`config.mk`:
```
export PLATFORM = asap7
export DESIGN_NAME = drm_activator_bridge_mc
export DESIGN_NICKNAME = d
export VERILOG_FILES = /design/src/rtl/drm_activator_pkg.sv /design/src/rtl/drm_activator_lane.sv /design/src/rtl/drm_activator_bridge_mc.sv
export SDC_FILE = /design/constraint.sdc
export NUM_CORES = 1
export LEC_CHECK = 0
export BUFFER_PORTS_ARGS = -buffer_cell BUFx2_ASAP7_75t_R
export CAP_MARGIN = 20
export CORE_MARGIN = 1
export CORE_UTILIZATION = 30
export CORNER = WC
export CTS_CLUSTER_SIZE = 14
export DETAILED_ROUTE_END_ITERATION = 8
export HOLD_SLACK_MARGIN = 12.0
export PLACE_DENSITY = 0.54
export SLEW_MARGIN = 20
export SYNTH_ARGS = -nofsm -noshare
export SYNTH_HDL_FRONTEND = slang
export SYNTH_HIERARCHICAL = 1
export SYNTH_MINIMUM_KEEP_SIZE = 0
export SYNTH_SLANG_ARGS = --single-unit
```
`constraint.sdc`:
```
# times in ps, capacitances in fF
create_clock -name drm_aclk -period 640 [get_ports drm_aclk]
set_input_delay 64 -clock drm_aclk [delete_from_list [all_inputs] [get_ports drm_aclk]]
set_output_delay 64 -clock drm_aclk [all_outputs]
set_load 2 [all_outputs]
```
`src/rtl/drm_activator_pkg.sv`:
```
// Shared lane layouts, state encoding and constants for the multi-channel DRM activator bridge.
package drm_activator_pkg;

    localparam int LANE_W = 8;

    localparam int RSP_DAT_BIT  = 0;
    localparam int RSP_STA_BIT  = 1;
    localparam int RSP_INTR_BIT = 2;
    localparam int RSP_ACK_BIT  = 3;

    // ACK/INTR are events; every other response bit is a level
    localparam logic [LANE_W-1:0] RESP_EVENT_MASK =
        (LANE_W'(1) << RSP_ACK_BIT) | (LANE_W'(1) << RSP_INTR_BIT);

    typedef struct packed {
        logic [1:0] rsvd;
        logic       cs;
        logic       cyc;
        logic [1:0] adr;
        logic       we;
        logic       dat;
    } cmd_lane_t;

    typedef struct packed {
        logic [3:0] rsvd;
        logic       ack;
        logic       intr;
        logic       sta;
        logic       dat;
    } resp_lane_t;

    typedef enum logic {
        IDLE = 1'b0,
        SEND = 1'b1
    } out_state_t;

endpackage

```
`src/rtl/drm_activator_lane.sv`:
```
// One activator channel: holds the last accepted command lane and samples the response,
// accumulating ACK/INTR until the word carrying them has been loaded for transmission.
module drm_activator_lane
    import drm_activator_pkg::*;
#(
    parameter bit ENABLE = 1'b1
) (
    input  logic       clk,
    input  logic       srst,
    input  logic       load,
    input  logic [7:0] cmd_byte,
    input  logic       clear_events,
    input  logic       ack,
    input  logic       sta,
    input  logic       intr,
    input  logic       dat_o,
    output logic       cs,
    output logic       cyc,
    output logic [1:0] adr,
    output logic       we,
    output logic       dat_i,
    output resp_lane_t resp
);

    cmd_lane_t  cmd_in;
    logic       unused_rsvd;
    logic       cs_reg;
    logic       cyc_reg;
    logic [1:0] adr_reg;
    logic       we_reg;
    logic       dat_reg;
    resp_lane_t resp_reg;
    resp_lane_t resp_next;

    assign cmd_in      = cmd_lane_t'(cmd_byte);
    assign unused_rsvd = ^cmd_in.rsvd;

    always_ff @(posedge clk) begin
        if (srst) begin
            cs_reg  <= 1'b0;
            cyc_reg <= 1'b0;
            adr_reg <= 2'b00;
            we_reg  <= 1'b0;
            dat_reg <= 1'b0;
        end else if (load && ENABLE) begin
            cs_reg  <= cmd_in.cs;
            cyc_reg <= cmd_in.cyc;
            adr_reg <= cmd_in.adr;
            we_reg  <= cmd_in.we;
            dat_reg <= cmd_in.dat;
        end
    end

    // A fresh event arriving on the load cycle survives the clear
    always_comb begin
        resp_next      = '0;
        resp_next.ack  = ENABLE & (ack  | (resp_reg.ack  & ~clear_events));
        resp_next.intr = ENABLE & (intr | (resp_reg.intr & ~clear_events));
        resp_next.sta  = ENABLE & sta;
        resp_next.dat  = ENABLE & dat_o;
    end

    always_ff @(posedge clk) begin
        if (srst) begin
            resp_reg <= '0;
        end else begin
            resp_reg <= resp_next;
        end
    end

    assign cs    = cs_reg;
    assign cyc   = cyc_reg;
    assign adr   = adr_reg;
    assign we    = we_reg;
    assign dat_i = dat_reg;
    assign resp  = resp_reg;

endmodule

```
`src/rtl/drm_activator_bridge_mc.sv`:
```
// AXI4-Stream bridge between the DRM Controller and NUM_CHANNELS activator cores:
// command unpack, change/keep-alive driven response packing, and core power-on reset.
module drm_activator_bridge_mc
    import drm_activator_pkg::*;
#(
    parameter int                      NUM_CHANNELS     = 4,
    parameter int                      POR_DURATION     = 16,
    parameter int                      KEEPALIVE_CYCLES = 1024,
    parameter logic [NUM_CHANNELS-1:0] CHANNEL_MASK     = '1
) (
    input  logic                         drm_aclk,
    input  logic                         drm_arst,
    input  logic                         drm_to_uip_tvalid,
    output logic                         drm_to_uip_tready,
    input  logic [8*NUM_CHANNELS-1:0]    drm_to_uip_tdata,
    output logic                         uip_to_drm_tvalid,
    input  logic                         uip_to_drm_tready,
    output logic [8*NUM_CHANNELS-1:0]    uip_to_drm_tdata,
    output logic [NUM_CHANNELS-1:0]      act_bus_cs,
    output logic [NUM_CHANNELS-1:0]      act_bus_cyc,
    output logic [NUM_CHANNELS-1:0]      act_bus_we,
    output logic [NUM_CHANNELS-1:0]      act_bus_dat_i,
    output logic [2*NUM_CHANNELS-1:0]    act_bus_adr,
    input  logic [NUM_CHANNELS-1:0]      act_bus_ack,
    input  logic [NUM_CHANNELS-1:0]      act_bus_sta,
    input  logic [NUM_CHANNELS-1:0]      act_bus_intr,
    input  logic [NUM_CHANNELS-1:0]      act_bus_dat_o,
    input  logic [NUM_CHANNELS-1:0]      act_code_ready,
    output logic                         act_core_rst,
    output logic                         all_codes_ready
);

    localparam int WORD_W = LANE_W * NUM_CHANNELS;
    localparam int POR_W  = $clog2(POR_DURATION + 1);
    localparam int KA_W   = (KEEPALIVE_CYCLES > 1) ? $clog2(KEEPALIVE_CYCLES) : 1;
    localparam logic [KA_W-1:0] KA_MAX =
        (KEEPALIVE_CYCLES > 0) ? KA_W'(KEEPALIVE_CYCLES - 1) : '0;
    localparam logic [WORD_W-1:0] LEVEL_MASK = {NUM_CHANNELS{~RESP_EVENT_MASK}};

    logic [POR_W-1:0]  por_cnt_reg;
    logic              core_rst_reg;
    logic              cmd_load;
    logic              resp_hs;
    logic              load_word;
    logic              keepalive_hit;
    logic [WORD_W-1:0] resp_q;
    logic [WORD_W-1:0] tdata_reg;
    logic [WORD_W-1:0] last_sent_reg;
    logic [KA_W-1:0]   ka_cnt_reg;
    logic [KA_W-1:0]   ka_cnt_next;
    logic              codes_ready_reg;
    out_state_t        state_reg;
    out_state_t        state_next;
    resp_lane_t        lane_resp [NUM_CHANNELS];

    always_ff @(posedge drm_aclk) begin
        if (drm_arst) begin
            por_cnt_reg  <= '0;
            core_rst_reg <= 1'b1;
        end else if (core_rst_reg) begin
            if (por_cnt_reg == POR_W'(POR_DURATION - 1)) begin
                core_rst_reg <= 1'b0;
            end else begin
                por_cnt_reg <= por_cnt_reg + 1'b1;
            end
        end
    end

    assign drm_to_uip_tready = ~drm_arst & ~core_rst_reg;
    assign cmd_load          = drm_to_uip_tvalid & drm_to_uip_tready;

    genvar gi;
    generate
        for (gi = 0; gi < NUM_CHANNELS; gi++) begin : g_lane
            drm_activator_lane #(
                .ENABLE (CHANNEL_MASK[gi])
            ) u_lane (
                .clk          (drm_aclk),
                .srst         (drm_arst),
                .load         (cmd_load),
                .cmd_byte     (drm_to_uip_tdata[LANE_W*gi +: LANE_W]),
                .clear_events (load_word),
                .ack          (act_bus_ack[gi]),
                .sta          (act_bus_sta[gi]),
                .intr         (act_bus_intr[gi]),
                .dat_o        (act_bus_dat_o[gi]),
                .cs           (act_bus_cs[gi]),
                .cyc          (act_bus_cyc[gi]),
                .adr          (act_bus_adr[2*gi +: 2]),
                .we           (act_bus_we[gi]),
                .dat_i        (act_bus_dat_i[gi]),
                .resp         (lane_resp[gi])
            );
            assign resp_q[LANE_W*gi +: LANE_W] = lane_resp[gi];
        end
    endgenerate

    assign uip_to_drm_tvalid = (state_reg == SEND);
    assign resp_hs           = uip_to_drm_tvalid & uip_to_drm_tready;

    always_comb begin
        ka_cnt_next = ka_cnt_reg;
        if (resp_hs) begin
            ka_cnt_next = '0;
        end else if (ka_cnt_reg != KA_MAX) begin
            ka_cnt_next = ka_cnt_reg + 1'b1;
        end
    end

    assign keepalive_hit = (KEEPALIVE_CYCLES != 0) && (ka_cnt_next == KA_MAX);

    // last_sent keeps only level bits so a consumed event pulse is not resent as a change
    always_comb begin
        state_next = state_reg;
        load_word  = 1'b0;
        case (state_reg)
            IDLE: begin
                if ((resp_q != last_sent_reg) || keepalive_hit) begin
                    state_next = SEND;
                    load_word  = 1'b1;
                end
            end
            SEND: begin
                if (resp_hs) begin
                    state_next = IDLE;
                end
            end
            default: state_next = IDLE;
        endcase
    end

    always_ff @(posedge drm_aclk) begin
        if (drm_arst) begin
            state_reg       <= IDLE;
            tdata_reg       <= '0;
            last_sent_reg   <= '0;
            ka_cnt_reg      <= '0;
            codes_ready_reg <= 1'b0;
        end else begin
            state_reg       <= state_next;
            ka_cnt_reg      <= ka_cnt_next;
            codes_ready_reg <= &(act_code_ready | ~CHANNEL_MASK);
            if (load_word) begin
                tdata_reg     <= resp_q;
                last_sent_reg <= resp_q & LEVEL_MASK;
            end
        end
    end

    assign uip_to_drm_tdata = tdata_reg;
    assign act_core_rst     = core_rst_reg;
    assign all_codes_ready  = codes_ready_reg;

endmodule

```
==> impl_metrics.ini, run 1 <==
[outcome]
status = finished clean

[yosys]
post_synth_most_frequent_cells = DFFHQNx1, INVx1, NOR2x1, OA21x2, OR3x1
asyncSetResetFlopFracSynth_pct = 0
synth_most_common_cell = DFFHQNx1
synthesis.yosys.warnings = 36
yosys.area.top_type_share_pct = 39.5
yosysTopAreaCell = DFFHQNx1
syn_avg_cell_area_sq_um = 0.131
synth.area.top_cells = DFFHQNx1, BUFx6f, OA211x2
netlist_area_sq_um = 66.4
synthDistinctLibCells = 29
yosys_register_bits = 90
top_ff_cell_synth = DFFHQNx1
ys_seq_area_share_pct = 39.5
synthesis.instances = 507

[timing]
layout_worst_path_cycle_share_pct = 93.3
finalClockSkew_ps = 6.44
finalSetupViolations = 0
setup_total_negative_slack_ps = 0
maxSlewViolCount = 0
post-route-min-period_ps = 597
tightest_slew_ps = 199
finalHoldViolCount = 0
timing.fmax_mhz = 1670
fin_ws_ps = 43.0
rsz0062_at_grt = false
timing.slew.headroom_pct = 37.9

[final_layout]
finish.net_count = 652
final_design_area_no_fill_sq_um = 73.8
n_fill_cell = 1036
layout-drive-gt1-share_pct = 48.8
n_antenna_cell = 0
largest_register_ff_count = 32
layoutNonFillerInstCount = 708
layout.area.seq_sq_um = 26.2
area_growth_pct = 11.2
multi_input_comb_area_sq_um = 28.0

[floorplanning]
start_util_pct = 30.7
die_w_um = 16.9
core_area_sq_um = 217
die_outline_area_sq_um = 285
num_ports = 116
placementRows = 54
fp.dieH_um = 16.9

[pwr]
static-leakage-power_uw = 0.980
power_density_mw_per_mm2 = 3700
post-layout-total-power_uw = 273
vdd_ir_drop_max_v = 0.00122

[route]
via_per_inst = 5.82
route.detailed.drc = 0
ant_nets = 0
drt-pass1-iter-count = 2
wire_per_inst_um = 1.81
detail_route.wirelength_mm = 1.28
dr_total_vias = 4122
drt_iter0_markers = 115

[worst_setup_path]
capturing_element_type_of_the_critical_path = flip-flop
critPathTopFamily = simple AND/OR/NAND/NOR gates
cp.buffers_inverters = 1
crit_path_cell_trace = OR4x1 -> OR4x1 -> AOI221x1 -> AND3x4 -> NOR2x1 -> INVx1 -> NOR2x1 -> OA21x2
timing.setup.critical_path_class = flip-flop to flip-flop
worst_stage_delay_on_the_critical_path_ps = 103
crit_fanout = 27
crit_required_ps = 733
critical_path.slowest_cell = DFFHQNx1
critPathLaunchType = flip-flop
cp.arrival_ps = 690

[global_routing]
grt_first_pass_wirelength_mm = 2.03
vias_in_the_first_global_route = 4154
largest_net_degree_at_the_start_of_global_routing = 41
grt_overflow_total = 0
track_usage_pct = 5.62

[cts]
clock_sink_count = 90
cts_tree = done
numCtsBuffers = 9
clkLatencyLatePin_ps = 96
cts.repair.resized = 0
depth_of_the_cts_h_tree = 3
cts_root_buffer_type = BUFx4
postCtsSetupBuffers = 0
clkSlewWorstSetupHoldPaths_ps = 40
ctsLongestPathBuffers = 2

[placed_design]
post_dp_hpwl_um = 971
place_ws_ps = 54.9
placedCellCount = 672
dpl_cell_area_sq_um = 70.2
port_buffers = 107
place_congestion = 0.531

[flow_run]
maxCapViolations = 0

[hold_path]
hp-class = input pin to flip-flop
-- cell type report --
type	instances	area share, %
clock buffer	13	2.67
clock inverter	2	0.197
inverter	85	5.06
multi-input combinational	259	37.9
sequential	90	35.5
tap	108	4.27
tie	16	0.948
timing repair buffer	135	13.4
-- worst paths after layout --
path	from	endpoint	slack [ps]	cells after the start
setup / recovery	ka_cnt_reg[2]	g_lane[2].u_lane/resp[3]	43	8
hold / removal	act_bus_dat_o[1]	g_lane[1].u_lane/resp[0]	20	3
setup reg to reg	ka_cnt_reg[2]	g_lane[2].u_lane/resp[3]	43	8
hold reg to reg	ka_cnt_reg[9]	ka_cnt_reg[9]	95	1
-- metrics by stage --
stage | hold WS (ps) | util [%]
floorplan | 73.6 | -
global placement | 92.3 | 32.4
detailed placement | 94.4 | 32.4
CTS | 15.4 | 34.0
global route | 12.4 | 34.1
finish | 20.1 | 34.1
-- worst register-to-register path, delay by kind of cell (launching register included) --
family / cells / stage delay (ps)
compound gates: 2 / 80
buf+inv: 1 / 74
flops: 1 / 103
simple gates: 5 / 338
-- cell usage in the layout (no fill, tap or decap), drive strengths merged, types with 2 or more instances in the layout --
cell	count
BUF	148
DFFHQN	90
INV	87
NOR2	41
OR3	40
OA21	40
AND2	40
OA211	35
XNOR2	21
TIELO	16
OR4	13
XOR2	4
AND3	4
OR5	3
NAND2	3
AOI21	3
OAI21	3
AOI221	2
AO21	2
-- logic make-up after synthesis --
| group | Yosys count | share of synthesized area, % |
|---|---|---|
| AO/OA/AOI/OAI | 88 | 14.9 |
| buffers and inverters | 154 | 18.0 |
| AND/OR/NAND/NOR | 146 | 21.3 |
| XOR/XNOR | 25 | 6.04 |
| other | 4 | 0.264 |
| flip-flops | 90 | 39.5 |
-- routing by layer --
metal	part of all wire, %	wire (um)	GRT usage [%]
M7	0	0	0
M6	0	0	0
M5	2.0	26	1.06
M4	12	150	3.91
M3	45	577	10.5
M2	41	529	12.2
-- power by group --
group	total (uW)	internal, uW	switching, uW
clock	91.7	48.4	43.3
sequential	140	136	3.51
combinational	41.6	22.5	18.4
-- what timing repair did --
action                                  CTS  global route
endpoints found under the hold margin    17             3
endpoints found under the setup margin    0             0
hold buffers                             18             3
No activity file was read; power rests on OpenSTA's default activity.
==> run 2, diff against run 1 <==
Settings changed: PLACE_DENSITY 0.54 to 0.56.
==> run 2 against run 1 <==
  * Sequential share of layout area rose by 0.28 points
  * Largest cell class unchanged
  * Critical path depth is the same
  * Flip-flop and latch count stayed put
  * Fmax decreased by 1.1%
  * Final cell count fell by 0.42%
  * Clock skew down 0.069 ps
==> impl_metrics.ini, run 2 (synthesis gave the netlist of run 1 again) <==
[timing]
timing.fmax_mhz = 1660
finalClockSkew_ps = 6.37
maxSlewViolCount = 0
finalHoldViolCount = 0
rsz0062_at_grt = false
setup_total_negative_slack_ps = 0
timing.slew.headroom_pct = 38.6
post-route-min-period_ps = 604
layout_worst_path_cycle_share_pct = 94.3
finalSetupViolations = 0
tightest_slew_ps = 197

[route]
ant_nets = 0
via_per_inst = 5.95
routedLengthm2_um = 516
dr_total_vias = 4192
detail_route.wirelength_mm = 1.30
route.detailed.drc = 0
top_layer = M5
wire_per_inst_um = 1.84
routed-wl-m4_um = 159
drt_iter0_markers = 44
drt-pass1-iter-count = 3
m3_length_um = 584

[cts]
depth_of_the_cts_h_tree = 3
ctsLongestPathBuffers = 2
clock_sink_count = 90
cts_tree = done
clkSlewWorstSetupHoldPaths_ps = 39
cts.repair.resized = 0
cts_root_buffer_type = BUFx4
clkLatencyLatePin_ps = 95
numCtsBuffers = 9

[worst_setup_path]
r2r_start = ka_cnt_reg[2]
timing.reg2reg.setup_slack_ps = 36
timing.reg2reg.worst_path_depth = 8
r2r-end = g_lane[2].u_lane/resp[2]
timing.setup.critical_path_class = flip-flop to flip-flop
crit_fanout = 29
cp.arrival_ps = 695
crit_required_ps = 731
critPathLaunchType = flip-flop
capturing_element_type_of_the_critical_path = flip-flop

[floorplanning]
die_w_um = 16.9
num_ports = 116
start_util_pct = 30.7
die_outline_area_sq_um = 285
core_area_sq_um = 217
placementRows = 54
fp.dieH_um = 16.9

[hold_path]
hold_path.startpoint = act_bus_dat_o[0]
min_delay_worst_endpoint = g_lane[0].u_lane/resp[0]
hp-class = input pin to flip-flop
worst_hold_path.num_cells = 3

[final_layout]
finish.net_count = 650
largest_register_ff_count = 32
layout.cells.most_common = BUFx2
finish.utilization_pct = 33.8
area_growth_pct = 10.3
n_antenna_cell = 0
layout-drive-gt1-share_pct = 48.6
layout_common_cells = BUFx2, DFFHQNx1, INVx1, NOR2x1

[pwr]
switching_share_pct = 24.9
power.share.clock_pct = 29.9
power.share.sequential_pct = 54.1
p_sw_uw = 64.4
static-leakage-power_uw = 0.969
combPwrFrac_pct = 16.0
power_report.internal_total_uw = 194
vdd_ir_drop_max_v = 0.00112
power_density_mw_per_mm2 = 3530

[placed_design]
place_congestion = 0.550
post_dp_hpwl_um = 982
port_buffers = 107

[outcome]
status = finished clean

[global_routing]
largest_net_degree_at_the_start_of_global_routing = 41
vias_in_the_first_global_route = 4142
grt_first_pass_wirelength_mm = 2.02
grt_overflow_total = 0
track_usage_pct = 5.62

[flow_run]
maxCapViolations = 0
run 2: changes by cell type in the layout (fill, tap and decap cells not counted), sizes merged:
cell / change
BUF: -2
INV: -1
run 2: layout make-up:
class	count	area (sq um)
clock buffers	13	1.56
clock inverters	1	0.0729
fillers	1034	143
inverters	85	3.73
multi-input cells	259	28.0
flip-flops and latches	90	26.2
well taps	108	3.15
tie cells	16	0.700
repair buffers	133	9.78
run 2: worst max path at each step:
stage	from	to	slack [ps]	depth (start not counted)
finish	ka_cnt_reg[2]	g_lane[2].u_lane/resp[2]	36	8
global route	ka_cnt_reg[2]	g_lane[2].u_lane/resp[2]	2	8
CTS	ka_cnt_reg[2]	g_lane[0].u_lane/resp[2]	34	8
detailed placement	ka_cnt_reg[2]	g_lane[0].u_lane/resp[2]	40	8
global placement	ka_cnt_reg[2]	g_lane[2].u_lane/resp[3]	49	8
floorplan	ka_cnt_reg[0]	g_lane[0].u_lane/resp[2]	72	10
run 2: power by group through the flow:
stage / sequential [uW] / clock [uW] / combinational (uW)
2_1_floorplan: 145 / 0 / 39.0
3_3_place_gp: 145 / 0 / 40.0
3_5_place_dp: 145 / 0 / 40.3
4_1_cts: 140 / 79.2 / 42.0
5_1_grt: 140 / 82.5 / 44.0
6_report: 140 / 77.4 / 41.5
run 2: per-layer routing:
layer	GRT usage, %	vias to the layer above
M7	0	-
M2	11.9	2183
M6	0	0
M3	10.7	228
M1	-	1735
M5	1.33	0
M4	3.73	46
run 2: per-stage QoR:
stage	worst slack (ps)	total power (uW)	cells	area (sq um)	hold WS (ps)
2_1_floorplan	72.1	184	519	66.9	73.6
3_3_place_gp	48.9	185	672	70.2	91.5
3_5_place_dp	39.8	185	672	70.2	94.1
4_1_cts	33.8	261	704	73.2	15.9
5_1_grt	1.87	267	705	73.2	12.0
6_report	36.2	259	705	73.2	20.3
run 2: critical path: stages (launching register included):
cell and delay [ps]:
DFFHQNx1 104, OR4x1 100, OR4x1 79, AOI221x1 37, AND3x4 82, NOR2x1 39, INVx1 77, NOR2x1 35
OA21x2 42
run 2: timing repair:
| item | 4_1_cts | 5_1_grt |
|---|---|---|
| hold buffers | 18 | 1 |
| setup buffers | 0 | 0 |
| hold endpoints to repair | 17 | 1 |
